## src/rtl/rst_sequencer.sv

```systemverilog
// rst_sequencer: synchronised, ordered release of N_CH active-low resets; optional watchdog via RST_SEQ_WDT_EN
module rst_sequencer #(
   parameter int N_CH        = 4,
   parameter int SYNC_STAGES = 2,
   parameter int HOLD_CYCLES = 16,
   parameter int STEP_CYCLES = 8,
   parameter int CNT_W       = 16,
   parameter int WDT_CYCLES  = 1024
) (
   input  logic            coreclk,
   input  logic            corerstn,
   input  logic            rst_req_n,
   input  logic            soft_rst,
   output logic [N_CH-1:0] rstn_out,
   output logic            busy,
   output logic            done
`ifdef RST_SEQ_WDT_EN
   ,
   input  logic            wdt_kick,
   output logic            wdt_fired
`endif
);
   localparam int     CH_W    = $clog2(N_CH + 1);
   localparam longint CNT_CAP = longint'(1) << CNT_W;
   typedef enum logic [1:0] {HOLD, STEP, RUN} state_t;
   state_t                 state, state_nx;
   logic [SYNC_STAGES-1:0] sync_q;
   logic                   req_s, abort, wdt_to;
   logic [CNT_W-1:0]       cnt, cnt_nx;
   logic [CH_W-1:0]        ch, ch_nx;
   logic [N_CH-1:0]        rstn_nx;
   if (HOLD_CYCLES > CNT_CAP || STEP_CYCLES > CNT_CAP || WDT_CYCLES > CNT_CAP) begin : g_cnt_w_check
      $error("CNT_W too narrow for HOLD_CYCLES/STEP_CYCLES/WDT_CYCLES");
   end
   assign req_s = sync_q[SYNC_STAGES-1];
   // abort outranks any release that would fall on the same edge
   assign abort = !req_s || soft_rst || wdt_to;
   always_comb begin
      state_nx = state;
      cnt_nx   = cnt;
      ch_nx    = ch;
      rstn_nx  = rstn_out;
      if (abort) begin
         state_nx = HOLD;
         cnt_nx   = '0;
         ch_nx    = '0;
         rstn_nx  = '0;
      end else begin
         case (state)
            HOLD: begin
               if (cnt == CNT_W'(HOLD_CYCLES - 1)) begin
                  state_nx = (N_CH == 1) ? RUN : STEP;
                  cnt_nx   = '0;
                  ch_nx    = CH_W'(1);
                  rstn_nx  = N_CH'(1);
               end else begin
                  cnt_nx = cnt + CNT_W'(1);
               end
            end
            STEP: begin
               if (cnt == CNT_W'(STEP_CYCLES - 1)) begin
                  state_nx = (ch == CH_W'(N_CH - 1)) ? RUN : STEP;
                  cnt_nx   = '0;
                  ch_nx    = ch + CH_W'(1);
                  rstn_nx  = (rstn_out << 1) | N_CH'(1);
               end else begin
                  cnt_nx = cnt + CNT_W'(1);
               end
            end
            default: begin
               state_nx = RUN;
            end
         endcase
      end
   end
   always_ff @(posedge coreclk) begin
      if (!corerstn) begin
         sync_q   <= '0;
         state    <= HOLD;
         cnt      <= '0;
         ch       <= '0;
         rstn_out <= '0;
         done     <= 1'b0;
         busy     <= 1'b1;
      end else begin
         sync_q   <= {sync_q[SYNC_STAGES-2:0], rst_req_n};
         state    <= state_nx;
         cnt      <= cnt_nx;
         ch       <= ch_nx;
         rstn_out <= rstn_nx;
         done     <= &rstn_nx;
         busy     <= ~&rstn_nx;
      end
   end
`ifdef RST_SEQ_WDT_EN
   logic [CNT_W-1:0] wdt_cnt;
   assign wdt_to = (state == RUN) && !wdt_kick && (wdt_cnt == CNT_W'(WDT_CYCLES - 1));
   always_ff @(posedge coreclk) begin
      if (!corerstn) begin
         wdt_cnt   <= '0;
         wdt_fired <= 1'b0;
      end else begin
         wdt_cnt   <= (state == RUN && !abort && !wdt_kick) ? wdt_cnt + CNT_W'(1) : '0;
         wdt_fired <= wdt_to;
      end
   end
`else
   assign wdt_to = 1'b0;
`endif
endmodule

```

## config.mk

```make
export PLATFORM = asap7
export DESIGN_NAME = rst_sequencer
export DESIGN_NICKNAME = d
export VERILOG_FILES = /design/src/rtl/rst_sequencer.sv
export SDC_FILE = /design/constraint.sdc
export NUM_CORES = 1
export LEC_CHECK = 0
export CORE_MARGIN = 1
export CORE_UTILIZATION = 56
export CORNER = TC
export DETAILED_ROUTE_END_ITERATION = 16
export DONT_BUFFER_PORTS = 1
export PLACE_DENSITY = 0.77
export SYNTH_ARGS = -nofsm -noshare
export SYNTH_HDL_FRONTEND = slang
export SYNTH_SLANG_ARGS = --single-unit
export TNS_END_PERCENT = 1
```

## constraint.sdc

```tcl
# times in ps, capacitances in fF
create_clock -name coreclk -period 270 [get_ports coreclk]
set_input_delay 54 -clock coreclk [delete_from_list [all_inputs] [get_ports coreclk]]
set_output_delay 54 -clock coreclk [all_outputs]
set_load 0.5 [all_outputs]
```

* Word level (Yosys, flattened, before mapping)
Index checks and enable logic that the tools add are counted.
Cells by class: add/sub/neg operators 2, bitwise gates (word level) 1, reductions and logical operators 9, equal/unequal tests 6, mux-type cells 14
Operator list (number):
- $mux W16 | 2
- $pmux W16 S2 | 1
- $add A16 B1 Y16 const B | 1
- $eq A16 B3 Y1 const B | 1
- $eq A16 B4 Y1 const B | 1
- $mux W4 | 3
- $pmux W4 S2 | 1
- $mux W2 | 3
- $mux W3 | 2
- $pmux W3 S2 | 1
- $ne A2 B2 Y1 const B | 2
- $pmux W2 S2 | 1
- $reduce_and A4 Y1 | 1
- $add A3 B1 Y3 const B | 1
- $eq A3 B2 Y1 const B | 1
- $reduce_and A3 Y1 | 1
- $eq A2 B1 Y1 const B | 1
- $logic_not A1 Y1 | 2
- $logic_not A2 Y1 | 1
- $reduce_and A2 Y1 | 1
- $reduce_bool A2 Y1 | 1
- $reduce_or A2 Y1 | 1
- $logic_or A1 B1 Y1 | 1
- $not A1 Y1 | 1
Word-level totals: input port bits 4, register bits after elaboration 29

* Logic depth before layout (Yosys ltp)
Gate-level depths: netlist (run 1).
word-level depth 6, mapped depth 8, depth with buffers taken out 5

* Worst setup path before layout (run 1)
Ideal clock, no wire load.
kind reg2reg, start point register cnt[3], end point register cnt[9], period minus slack after synthesis 288.5 ps, cell stages (with the launch flop) 8, data arrival time 271.3 ps, slack -18.5 ps, setup time 17.2 ps, cell sequence DFFHQNx1 -> BUFx6f -> OR4x1 -> OR4x1 -> BUFx6f -> OR4x2 -> XOR2x2 -> AND2x2
On the way: cells in the longest elaborated chain, start to end 3, elaborated cells on any way between the ends 6, classes of those cells add/sub: 1; eq/ne: 2; mux: 3
RTL lines:
- start, declared | RTL line 29 | logic [CNT_W-1:0] cnt, cnt_nx;
- start signal, assigned | RTL line 88 | cnt <= cnt_nx;
- $add A16 B1 Y16, or another cell as far along | RTL line 57, 67
- $mux W16, on equally long branches | RTL line 61, 51
- $pmux W16 S2 * | RTL line 49 | case (state)
Every way passes the cells marked *; elsewhere a longest branch is shown, timed or not. A chain may end at the register's enable or synchronous reset.

* Worst setup path in the final report (run 1)
start point register cnt[4], end point register cnt[9]
Same word-level chain as after synthesis.

==> reports/metrics.yaml, run 1 <==
route:
  vias: 1415
  dr.pass1.iters: 3
  drt-m2-wl_um: 131
  via_per_inst: 6.206
  remaining_drc_errors: 0
  ant_nets: 0
  wl_m4_um: 19
  postRouteWirelength_um: 334
  drt_iter0_drc: 15
  route.m3.wl_um: 173
  wl_per_cell_um: 1.465
grt:
  grtUsageTotal: 0.06480
  grt_pass1_vias: 1351
  grt_max_degree: 23
  gr-total-overflow: 0
  grt_pass1_wl_um: 550
clock_tree:
  cts_buffers: 5
  clock_latency_ps: 50
  cts_buffer_depth: 2
  cts-root-buf: "BUFx2"
  htreeDepth: 2
  cts_sinks: 29
  cts_tree: "done"
  clk_pin_slew_ps: 29
worst_setup_path:
  ff2ff_path_depth: 5
  max_stage_delay_ps: 66
  slowest_stage: "DFFHQNx1"
  r2r-start: "cnt[4]$_SDFFE_PP0P_"
  cp.arrival_ps: 310
  crit_path_start_kind: "flop"
  rrSetupSlack_ps: -3
  crit_start: "cnt[4]$_SDFFE_PP0P_"
  crit_type: "flop to flop"
  path_common_cell: "OR4x2"
  crit_required_ps: 307
  critPathMaxFanout: 8
  cp-end-kind: "flop"
  worstReg2RegEnd: "cnt[9]$_SDFFE_PP0P_"
  cp-endpoint: "cnt[9]$_SDFFE_PP0P_"
  path_cells: "OR4x1 > OR4x2 > OR4x2 > XOR2x2 > AND2x2"
power_and_ir_drop:
  p_leak_nw: 25.43
  power_per_cell_area_nw_per_um2: 8213
  peakVddDrop_mv: 2.654
sta:
  worst_slew_pin_slew_ps: 76.73
  final-max-slew-violation-count: 0
  timing.hold.ws_ps: 3.857
  setup_ws_ps: -2.615
  min_period_over_period: 1.010
  max_freq_mhz: 3668
  hold_viol: 0
  rsz0062_at_grt: "true"
  clock-skew-final_ps: 4.479
  fin_crit_ps: 272.6
  tns_ps: -2.615
  relSlewSlack: 0.7602
  finalSetupViolCount: 1
finish:
  nFillCells: 177
  layout_commonest_cell: "DFFHQNx1"
  area_growth_pct: 16.97
  layout_common_cells: "DFFHQNx1, BUFx3, INVx1"
  nNetsFinal: 187
  antenna_cells: 0
  drive_gt1_frac: 0.4130
die:
  die_h_um: 8.156
  coreArea_um2: 36.25
  start_util: 0.5857
  die_w_um: 8.156
  placementRows: 22
  die-area_um2: 66.52
  io_pins: 10
status:
  violations: "negative setup slack"
  outcome: "finished, violations left"
placement:
  post-place-ws_ps: -15.11
  dp_hpwl_um: 250.1
  gp_congestion: 0.4585
  port_buffers: 0
synth:
  synth.cell_area_um2: 21.23
  synth_area_leaders: "DFFHQNx1, AND3x1, AND2x2"
  syn_nets: 165
  synthDistinctLibCells: 30
  yosysTopAreaCell: "DFFHQNx1"
  ys_warn_count: 1
  seq_area_frac_synth: 0.3984
  synth-seq-cells: 29
  postSynthCellCount: 161
  synth_top_area_frac: 0.3984
  syn_area_per_cell_um2: 0.1319
hold_path:
  holdCritPathClass: "input pin to flop"
  hp-start: "corerstn"
job:
  maxCapViolCount: 0
-- final cells by class --
class / instances / area, um^2 / area share
clock inverters: 1 / 0.07290 / 0.002936
well taps: 44 / 1.283 / 0.05167
clock buffers: 7 / 0.5540 / 0.02231
flip-flops and latches: 29 / 8.456 / 0.3406
repair buffers: 25 / 2.260 / 0.09102
inverters: 16 / 0.6998 / 0.02819
multi-input cells: 106 / 11.50 / 0.4633
-- report_power, final --
| group | internal [mW] | leakage, nW | switching (mW) |
|---|---|---|---|
| sequential | 0.127 | 6.35 | 0.000307 |
| clock | 0.0306 | 0.622 | 0.0433 |
| combinational | 0.00155 | 18.5 | 0.00163 |
-- per-stage QoR --
stage	cell area (um^2)	util	total power, mW	std cells
after floorplan	21.23	-	0.1344	161
after global placement	23.28	0.6424	0.1347	213
after detailed placement	23.28	0.6424	0.1348	213
after CTS	24.17	0.6669	0.2041	224
after global routing	24.83	0.6850	0.2086	228
final	24.83	0.6850	0.2039	228
-- Yosys cell counts, drive strengths merged --
cell	count
BUF	10
NOR2	8
OAI22	4
XNOR2	3
AND4	8
OR4	8
XOR2	5
OAI21	6
OA22	1
NAND3	2
NOR3	1
OR3	10
OR5	1
AND2	12
OR2	1
OA211	2
NAND2	6
DFFHQN	29
INV	16
OA21	7
AO21	3
AND3	15
AND5	2
AOI21	1
-- worst max-delay path: cells and delay by family, from the launching register on --
| family | cells | cell delay (ps) |
|---|---|---|
| simple gates | 4 | 160 |
| flops | 1 | 66 |
| xor+xnor | 1 | 34 |
-- per-layer routing --
| metal | vias to the layer above | global-route usage | share of wire |
|---|---|---|---|
| M1 | 599 | - | - |
| M2 | 749 | 0.1271 | 0.39 |
| M3 | 54 | 0.1386 | 0.52 |
| M4 | 13 | 0.02848 | 0.057 |
| M5 | 0 | 0.02079 | 0.027 |
| M6 | 0 | 0 | 0 |
| M7 | - | 0 | 0 |
-- kinds of logic (layout without fill, tap and decap cells) --
kind of cell           count (synthesis)  count (layout)  share of synthesized area
flip-flops                            29              29                     0.3984
buffers and inverters                 26              49                    0.07624
XOR/XNOR                               8               8                    0.06044
AND/OR/NAND/NOR                       74              74                     0.3345
AO/OA/AOI/OAI                         24              24                     0.1305
-- registers in the layout (all words and copies together), names as in the netlist --
name,count
busy,1
rstn_out,4
done,1
sync_q,2
ch,3
state,2
cnt,16
-- timing repair --
action | 4_1_cts | 5_1_grt
setup buffers | 2 | 2
hold buffers | 1 | 2
gates resized for setup | 1 | 4
hold endpoints to repair | 1 | 1
endpoints found under the setup margin | 8 | 10
pin swaps | 1 | 4
-- worst min-delay path by stage --
| stage | cells after the start | to | slack [ps] |
|---|---|---|---|
| after floorplan | 1 | sync_q[1]$_SDFF_PN0_ | 48 |
| after global placement | 1 | sync_q[1]$_SDFF_PN0_ | 48 |
| after detailed placement | 1 | sync_q[1]$_SDFF_PN0_ | 49 |
| after CTS | 1 | sync_q[0]$_SDFF_PN0_ | 1 |
| after global routing | 2 | sync_q[1]$_SDFF_PN0_ | 2 |
| final | 2 | sync_q[1]$_SDFF_PN0_ | 4 |
No activity file was read; power rests on OpenSTA's default activity.
==> inputs of run 2 (changes only) <==
--- a/config.mk
+++ b/config.mk
@@ -6,11 +6,13 @@
 export NUM_CORES = 1
 export LEC_CHECK = 0
 export CORE_MARGIN = 1
-export CORE_UTILIZATION = 56
+export CORE_UTILIZATION = 58
 export CORNER = TC
+export CTS_BUF_LIST = BUFx4_ASAP7_75t_R BUFx8_ASAP7_75t_R
 export DETAILED_ROUTE_END_ITERATION = 16
 export DONT_BUFFER_PORTS = 1
-export PLACE_DENSITY = 0.77
+export PLACE_DENSITY = 0.79
+export SLEW_MARGIN = 20
 export SYNTH_ARGS = -nofsm -noshare
 export SYNTH_HDL_FRONTEND = slang
 export SYNTH_SLANG_ARGS = --single-unit
==> run 2 against run 1 <==
Effect of this change:
- the flow now finishes without violations
- first-iteration DRC count increased by 87%
- non-clock buffer count decreased by 2
- final cell count decreased by 0.88%
- flip-flop and latch count unchanged
- clock skew decreased by 1.2 ps
- power increased by 6.0%
- core utilization increased by 0.17 points
- maximum frequency increased by 1.2%
- count of clock-buffer cells in the layout decreased by 1
- hold slack got worse by 0.93 ps
- cell area decreased by 1.5%
- critical endpoint unchanged
- largest power group unchanged
==> reports/metrics.yaml, run 2 (same netlist as run 1, synthesis figures left out) <==
die:
  io_pins: 10
  die_h_um: 8.049
  die-area_um2: 64.79
  placementRows: 22
  start_util: 0.5962
  die_w_um: 8.049
  coreArea_um2: 35.60
clock_tree:
  cts_tree: "done"
  htreeDepth: 2
  cts_buffer_depth: 2
  cts_buffers: 5
  clock_latency_ps: 54
  clk_pin_slew_ps: 19
  cts_sinks: 29
  cts-root-buf: "BUFx4"
worst_setup_path:
  cp-end-kind: "flop"
  crit_required_ps: 311
  crit_type: "flop to flop"
  crit_path_start_kind: "flop"
  r2r-start: "cnt[4]$_SDFFE_PP0P_"
  path_cells: "OR4x1 > OR4x2 > OR4x2 > XOR2x2 > AND2x2"
  max_stage_delay_ps: 65
  path_common_cell: "OR4x2"
  slowest_stage: "DFFHQNx1"
  cp.arrival_ps: 311
  crit_start: "cnt[4]$_SDFFE_PP0P_"
  ff2ff_path_depth: 5
  critPathMaxFanout: 7
grt:
  grtUsagem3: 0.1438
  grt_max_degree: 23
  grtUsagem2: 0.1380
  gr-total-overflow: 0
  gr-max-usage-layer: "M3"
  grt_pass1_wl_um: 576
  grt_pass1_vias: 1394
  grtUsageTotal: 0.06916
  m4_usage: 0.02706
finish:
  multi_input_area_um2: 11.18
  layout_common_cells: "DFFHQNx1, BUFx3, INVx1"
  nFillCells: 185
  largest_register: "cnt"
  area_growth_pct: 15.18
  layout_commonest_cell: "DFFHQNx1"
  final_cells: 226
  reg.largest.list: "cnt: 16 flops, rstn_out: 4 flops, ch: 3 flops"
  drive_gt1_frac: 0.3901
  seq_area_um2: 8.456
  largest_reg_flops: 16
  antenna_cells: 0
  final_cell_area_um2: 24.45
  nNetsFinal: 185
power_and_ir_drop:
  peakVddDrop_mv: 3.823
  power_per_cell_area_nw_per_um2: 8838
  p_leak_nw: 25.14
hold_path:
  hp-start: "corerstn"
  holdCritPathClass: "input pin to flop"
  min_path_cells: 1
placement:
  placed_cells: 213
  gp_congestion: 0.4616
  port_buffers: 0
  dp_hpwl_um: 246.2
  post-place-ws_ps: -15.59
  dpl-instance-area_um2: 23.28
route:
  ant_nets: 0
  postRouteWirelength_um: 330
  drt_iter0_drc: 28
  dr.pass1.iters: 3
  via_per_inst: 6.438
  vias: 1455
  wl_per_cell_um: 1.460
  remaining_drc_errors: 0
sta:
  min_period_over_period: 0.9981
  tns_ps: 0
  fin_crit_ps: 269.5
  final-max-slew-violation-count: 0
  relSlewSlack: 0.7511
  timing.hold.ws_ps: 2.927
  worst_slew_pin_slew_ps: 79.64
  clock-skew-final_ps: 3.244
  finalSetupViolCount: 0
  hold_viol: 0
  setup_ws_ps: 0.5222
  rsz0062_at_grt: "true"
  max_freq_mhz: 3711
job:
  maxCapViolCount: 0
status:
  outcome: "finished, final reports clean"
## run 2: cell count changes in the layout (fill, tap and decap cells not counted), sizes merged
cell and change:
INV +1, BUF -3
## run 2: worst max-delay path: cells and delay by family (launching register included)
kind | cells | cell delay, ps
simple gates | 4 | 158
flops | 1 | 65
xor+xnor | 1 | 33
## run 2: layout make-up
| type | count | share of cell area |
|---|---|---|
| clock inverters | 2 | 0.004770 |
| repair buffers | 23 | 0.08587 |
| inverters | 16 | 0.02862 |
| clock buffers | 6 | 0.02504 |
| multi-input cells | 106 | 0.4574 |
| well taps | 44 | 0.05247 |
| flip-flops and latches | 29 | 0.3459 |
## run 2: routing by layer
metal / routed length (um) / share of wire
M2: 125 / 0.38
M7: 0 / 0
M3: 175 / 0.53
M5: 8 / 0.024
M4: 21 / 0.064
M6: 0 / 0
## run 2: path summary, 6_finish.rpt
| check | slack, ps | end |
|---|---|---|
| hold reg to reg | 49 | sync_q[1]$_SDFF_PN0_ |
| setup / recovery | 0.5 | cnt[9]$_SDFFE_PP0P_ |
| hold / removal | 3 | sync_q[0]$_SDFF_PN0_ |
| setup reg to reg | 0.5 | cnt[9]$_SDFFE_PP0P_ |
## run 2: power by group
part / leakage, nW / switching [mW] / internal (mW)
Combinational: 18.0 / 0.00157 / 0.00136
Clock: 0.819 / 0.0440 / 0.0417
Sequential: 6.35 / 0.000321 / 0.127
Total: 25.1 / 0.0459 / 0.170
## run 2: repair_timing
action	4_1_cts	5_1_grt
resized for setup	1	1
setup endpoints to repair	8	11
setup buffers	2	1
pin swaps	1	0
hold buffers	1	1
hold endpoints to repair	1	1
## run 2: per-stage QoR
step	power [mW]	util
floorplan	0.1344	-
global placement	0.1347	0.6540
detailed placement	0.1348	0.6540
CTS	0.2156	0.6818
global route	0.2198	0.6867
finish	0.2161	0.6867
==> inputs of run 3 (changes only) <==
--- a/config.mk
+++ b/config.mk
@@ -5,13 +5,13 @@
 export SDC_FILE = /design/constraint.sdc
 export NUM_CORES = 1
 export LEC_CHECK = 0
-export CORE_MARGIN = 1
-export CORE_UTILIZATION = 58
+export CORE_MARGIN = 1.2
+export CORE_UTILIZATION = 64
 export CORNER = TC
 export CTS_BUF_LIST = BUFx4_ASAP7_75t_R BUFx8_ASAP7_75t_R
 export DETAILED_ROUTE_END_ITERATION = 16
 export DONT_BUFFER_PORTS = 1
-export PLACE_DENSITY = 0.79
+export PLACE_DENSITY = 0.82
 export SLEW_MARGIN = 20
 export SYNTH_ARGS = -nofsm -noshare
 export SYNTH_HDL_FRONTEND = slang
==> constraint.sdc (replaced) <==
# times in ps, capacitances in fF
create_clock -name coreclk -period 290 [get_ports coreclk]
set_input_delay 58 -clock coreclk [delete_from_list [all_inputs] [get_ports coreclk]]
set_output_delay 58 -clock coreclk [all_outputs]
set_load 0.5 [all_outputs]
==> run 3 against run 2 <==
Effect of this change:
- via count is 4.3% lower
- cell area down 3.3%
- clock power up 12%
- global-route usage down 0.26 points
- die area grew 2.8%
- setup slack improved by 5.5 ps
- critical path depth did not move
- critical endpoint unchanged
==> reports/metrics.yaml, run 3 (same netlist as run 1, synthesis figures left out) <==
sta:
  worst_slew_pin_slew_ps: 80.96
  rsz0062_at_grt: "false"
  min_period_over_period: 0.9792
  max_freq_mhz: 3521
  final-max-slew-violation-count: 0
  tns_ps: 0
  setup_ws_ps: 6.029
  relSlewSlack: 0.7470
  clock-skew-final_ps: 2.920
  fin_crit_ps: 284.0
  timing.hold.ws_ps: 3.001
  finalSetupViolCount: 0
  hold_viol: 0
placement:
  dpl-instance-area_um2: 22.70
  dp_hpwl_um: 251.2
  port_buffers: 0
  placed_cells: 205
  gp_congestion: 0.4939
  post-place-ws_ps: 0.7778
worst_setup_path:
  crit_start: "cnt[2]$_SDFFE_PP0P_"
  path_common_cell: "OR4x2"
  path_cells: "OR4x1 > OR4x2 > OR4x2 > XOR2x2 > AND2x2"
  max_stage_delay_ps: 66
  crit_path_start_kind: "flop"
  cp.arrival_ps: 327
  ff2ff_path_depth: 5
  cp-end-kind: "flop"
  r2r-start: "cnt[2]$_SDFFE_PP0P_"
  crit_required_ps: 333
  worstReg2RegEnd: "cnt[9]$_SDFFE_PP0P_"
  rrSetupSlack_ps: 6
  slowest_stage: "DFFHQNx1"
  critPathMaxFanout: 8
  crit_type: "flop to flop"
die:
  coreArea_um2: 30.62
  die_w_um: 8.159
  die_h_um: 8.159
  start_util: 0.6933
  io_pins: 10
  placementRows: 20
  die-area_um2: 66.57
route:
  via_per_inst: 6.540
  dr.pass1.iters: 3
  ant_nets: 0
  postRouteWirelength_um: 343
  drt_iter0_drc: 18
  remaining_drc_errors: 0
  vias: 1393
  wl_per_cell_um: 1.610
power_and_ir_drop:
  power_mw: 0.2166
  p_leak_nw: 23.44
  peakVddDrop_mv: 5.729
  power_per_cell_area_nw_per_um2: 9163
finish:
  final_cells: 213
  layout_common_cells: "DFFHQNx1, INVx1, AND3x1"
  largest_register: "cnt"
  layout_commonest_cell: "DFFHQNx1"
  largest_reg_flops: 16
  final_cell_area_um2: 23.63
  nNetsFinal: 176
  area_growth_pct: 11.34
  antenna_cells: 0
  reg.largest.list: "cnt: 16 flops, rstn_out: 4 flops, ch: 3 flops"
  drive_gt1_frac: 0.3526
  final_core_util: 0.7719
hold_path:
  min_path_cells: 1
  min_to: "cnt[0]$_SDFFE_PP0P_"
  hp-start: "corerstn"
  holdCritPathClass: "input pin to flop"
clock_tree:
  cts_sinks: 29
  hold_buffers: 0
  post-cts-setup-buffers: 0
  cts_tree: "done"
  cts_buffer_depth: 2
  clock_latency_ps: 54
  cts_buffers: 5
  htreeDepth: 2
  cts-root-buf: "BUFx4"
  clk_pin_slew_ps: 19
job:
  maxCapViolCount: 0
grt:
  grt_pass1_vias: 1339
  grt_pass1_wl_um: 585
  gr-total-overflow: 0
  grtUsageTotal: 0.06658
  grt_max_degree: 23
status:
  outcome: "finished, final reports clean"
[run 3: cell count changes in the layout (fill, tap and decap cells not counted), sizes merged]
| cell | previous run | this run |
|---|---|---|
| INV | 18 | 17 |
| BUF | 29 | 21 |
[run 3: metal layers]
layer,track usage,routed length (um),share of wire,vias up
M2,0.1349,127,0.37,739
M5,0.02124,10,0.029,0
M6,0,0,0,0
M7,0,0,0,-
M4,0.02318,22,0.064,15
M3,0.1425,182,0.53,61
M1,-,-,-,578
[run 3: cell type report]
type                            count  area (um^2)
Clock buffer                        7       0.8602
Clock inverter                      1      0.05832
Fill cell                         151        6.984
Inverter                           16       0.6998
Multi-Input combinational cell    106        11.17
Sequential cell                    29        8.456
Tap cell                           40        1.166
Timing Repair Buffer               14        1.225
[run 3: worst max-delay path, delay by kind of cell (launching register included)]
family	cells	cell delay (ps)
flip-flops	1	66
AND/OR/NAND/NOR	4	171
XOR/XNOR	1	35
[run 3: how the worst max path moves through the flow]
stage	slack [ps]	endpoint	depth (start not counted)
after global placement	7	cnt[14]$_SDFFE_PP0P_	5
after detailed placement	0.8	cnt[9]$_SDFFE_PP0P_	5
after CTS	3	cnt[9]$_SDFFE_PP0P_	5
after global routing	0.7	cnt[9]$_SDFFE_PP0P_	5
after floorplan	1	cnt[9]$_SDFFE_PP0P_	7
final	6	cnt[9]$_SDFFE_PP0P_	5
[run 3: repair_timing]
item / 4_1_cts / 5_1_grt
endpoints found under the hold margin: 0 / 0
gates resized for setup: 0 / 1
setup endpoints to repair: 0 / 3
[run 3: report_power, final]
part	internal, mW	total [mW]	switching, mW
sequential	0.118	0.119	0.000359
clock	0.0548	0.0959	0.0411
combinational	0.000755	0.00196	0.00119
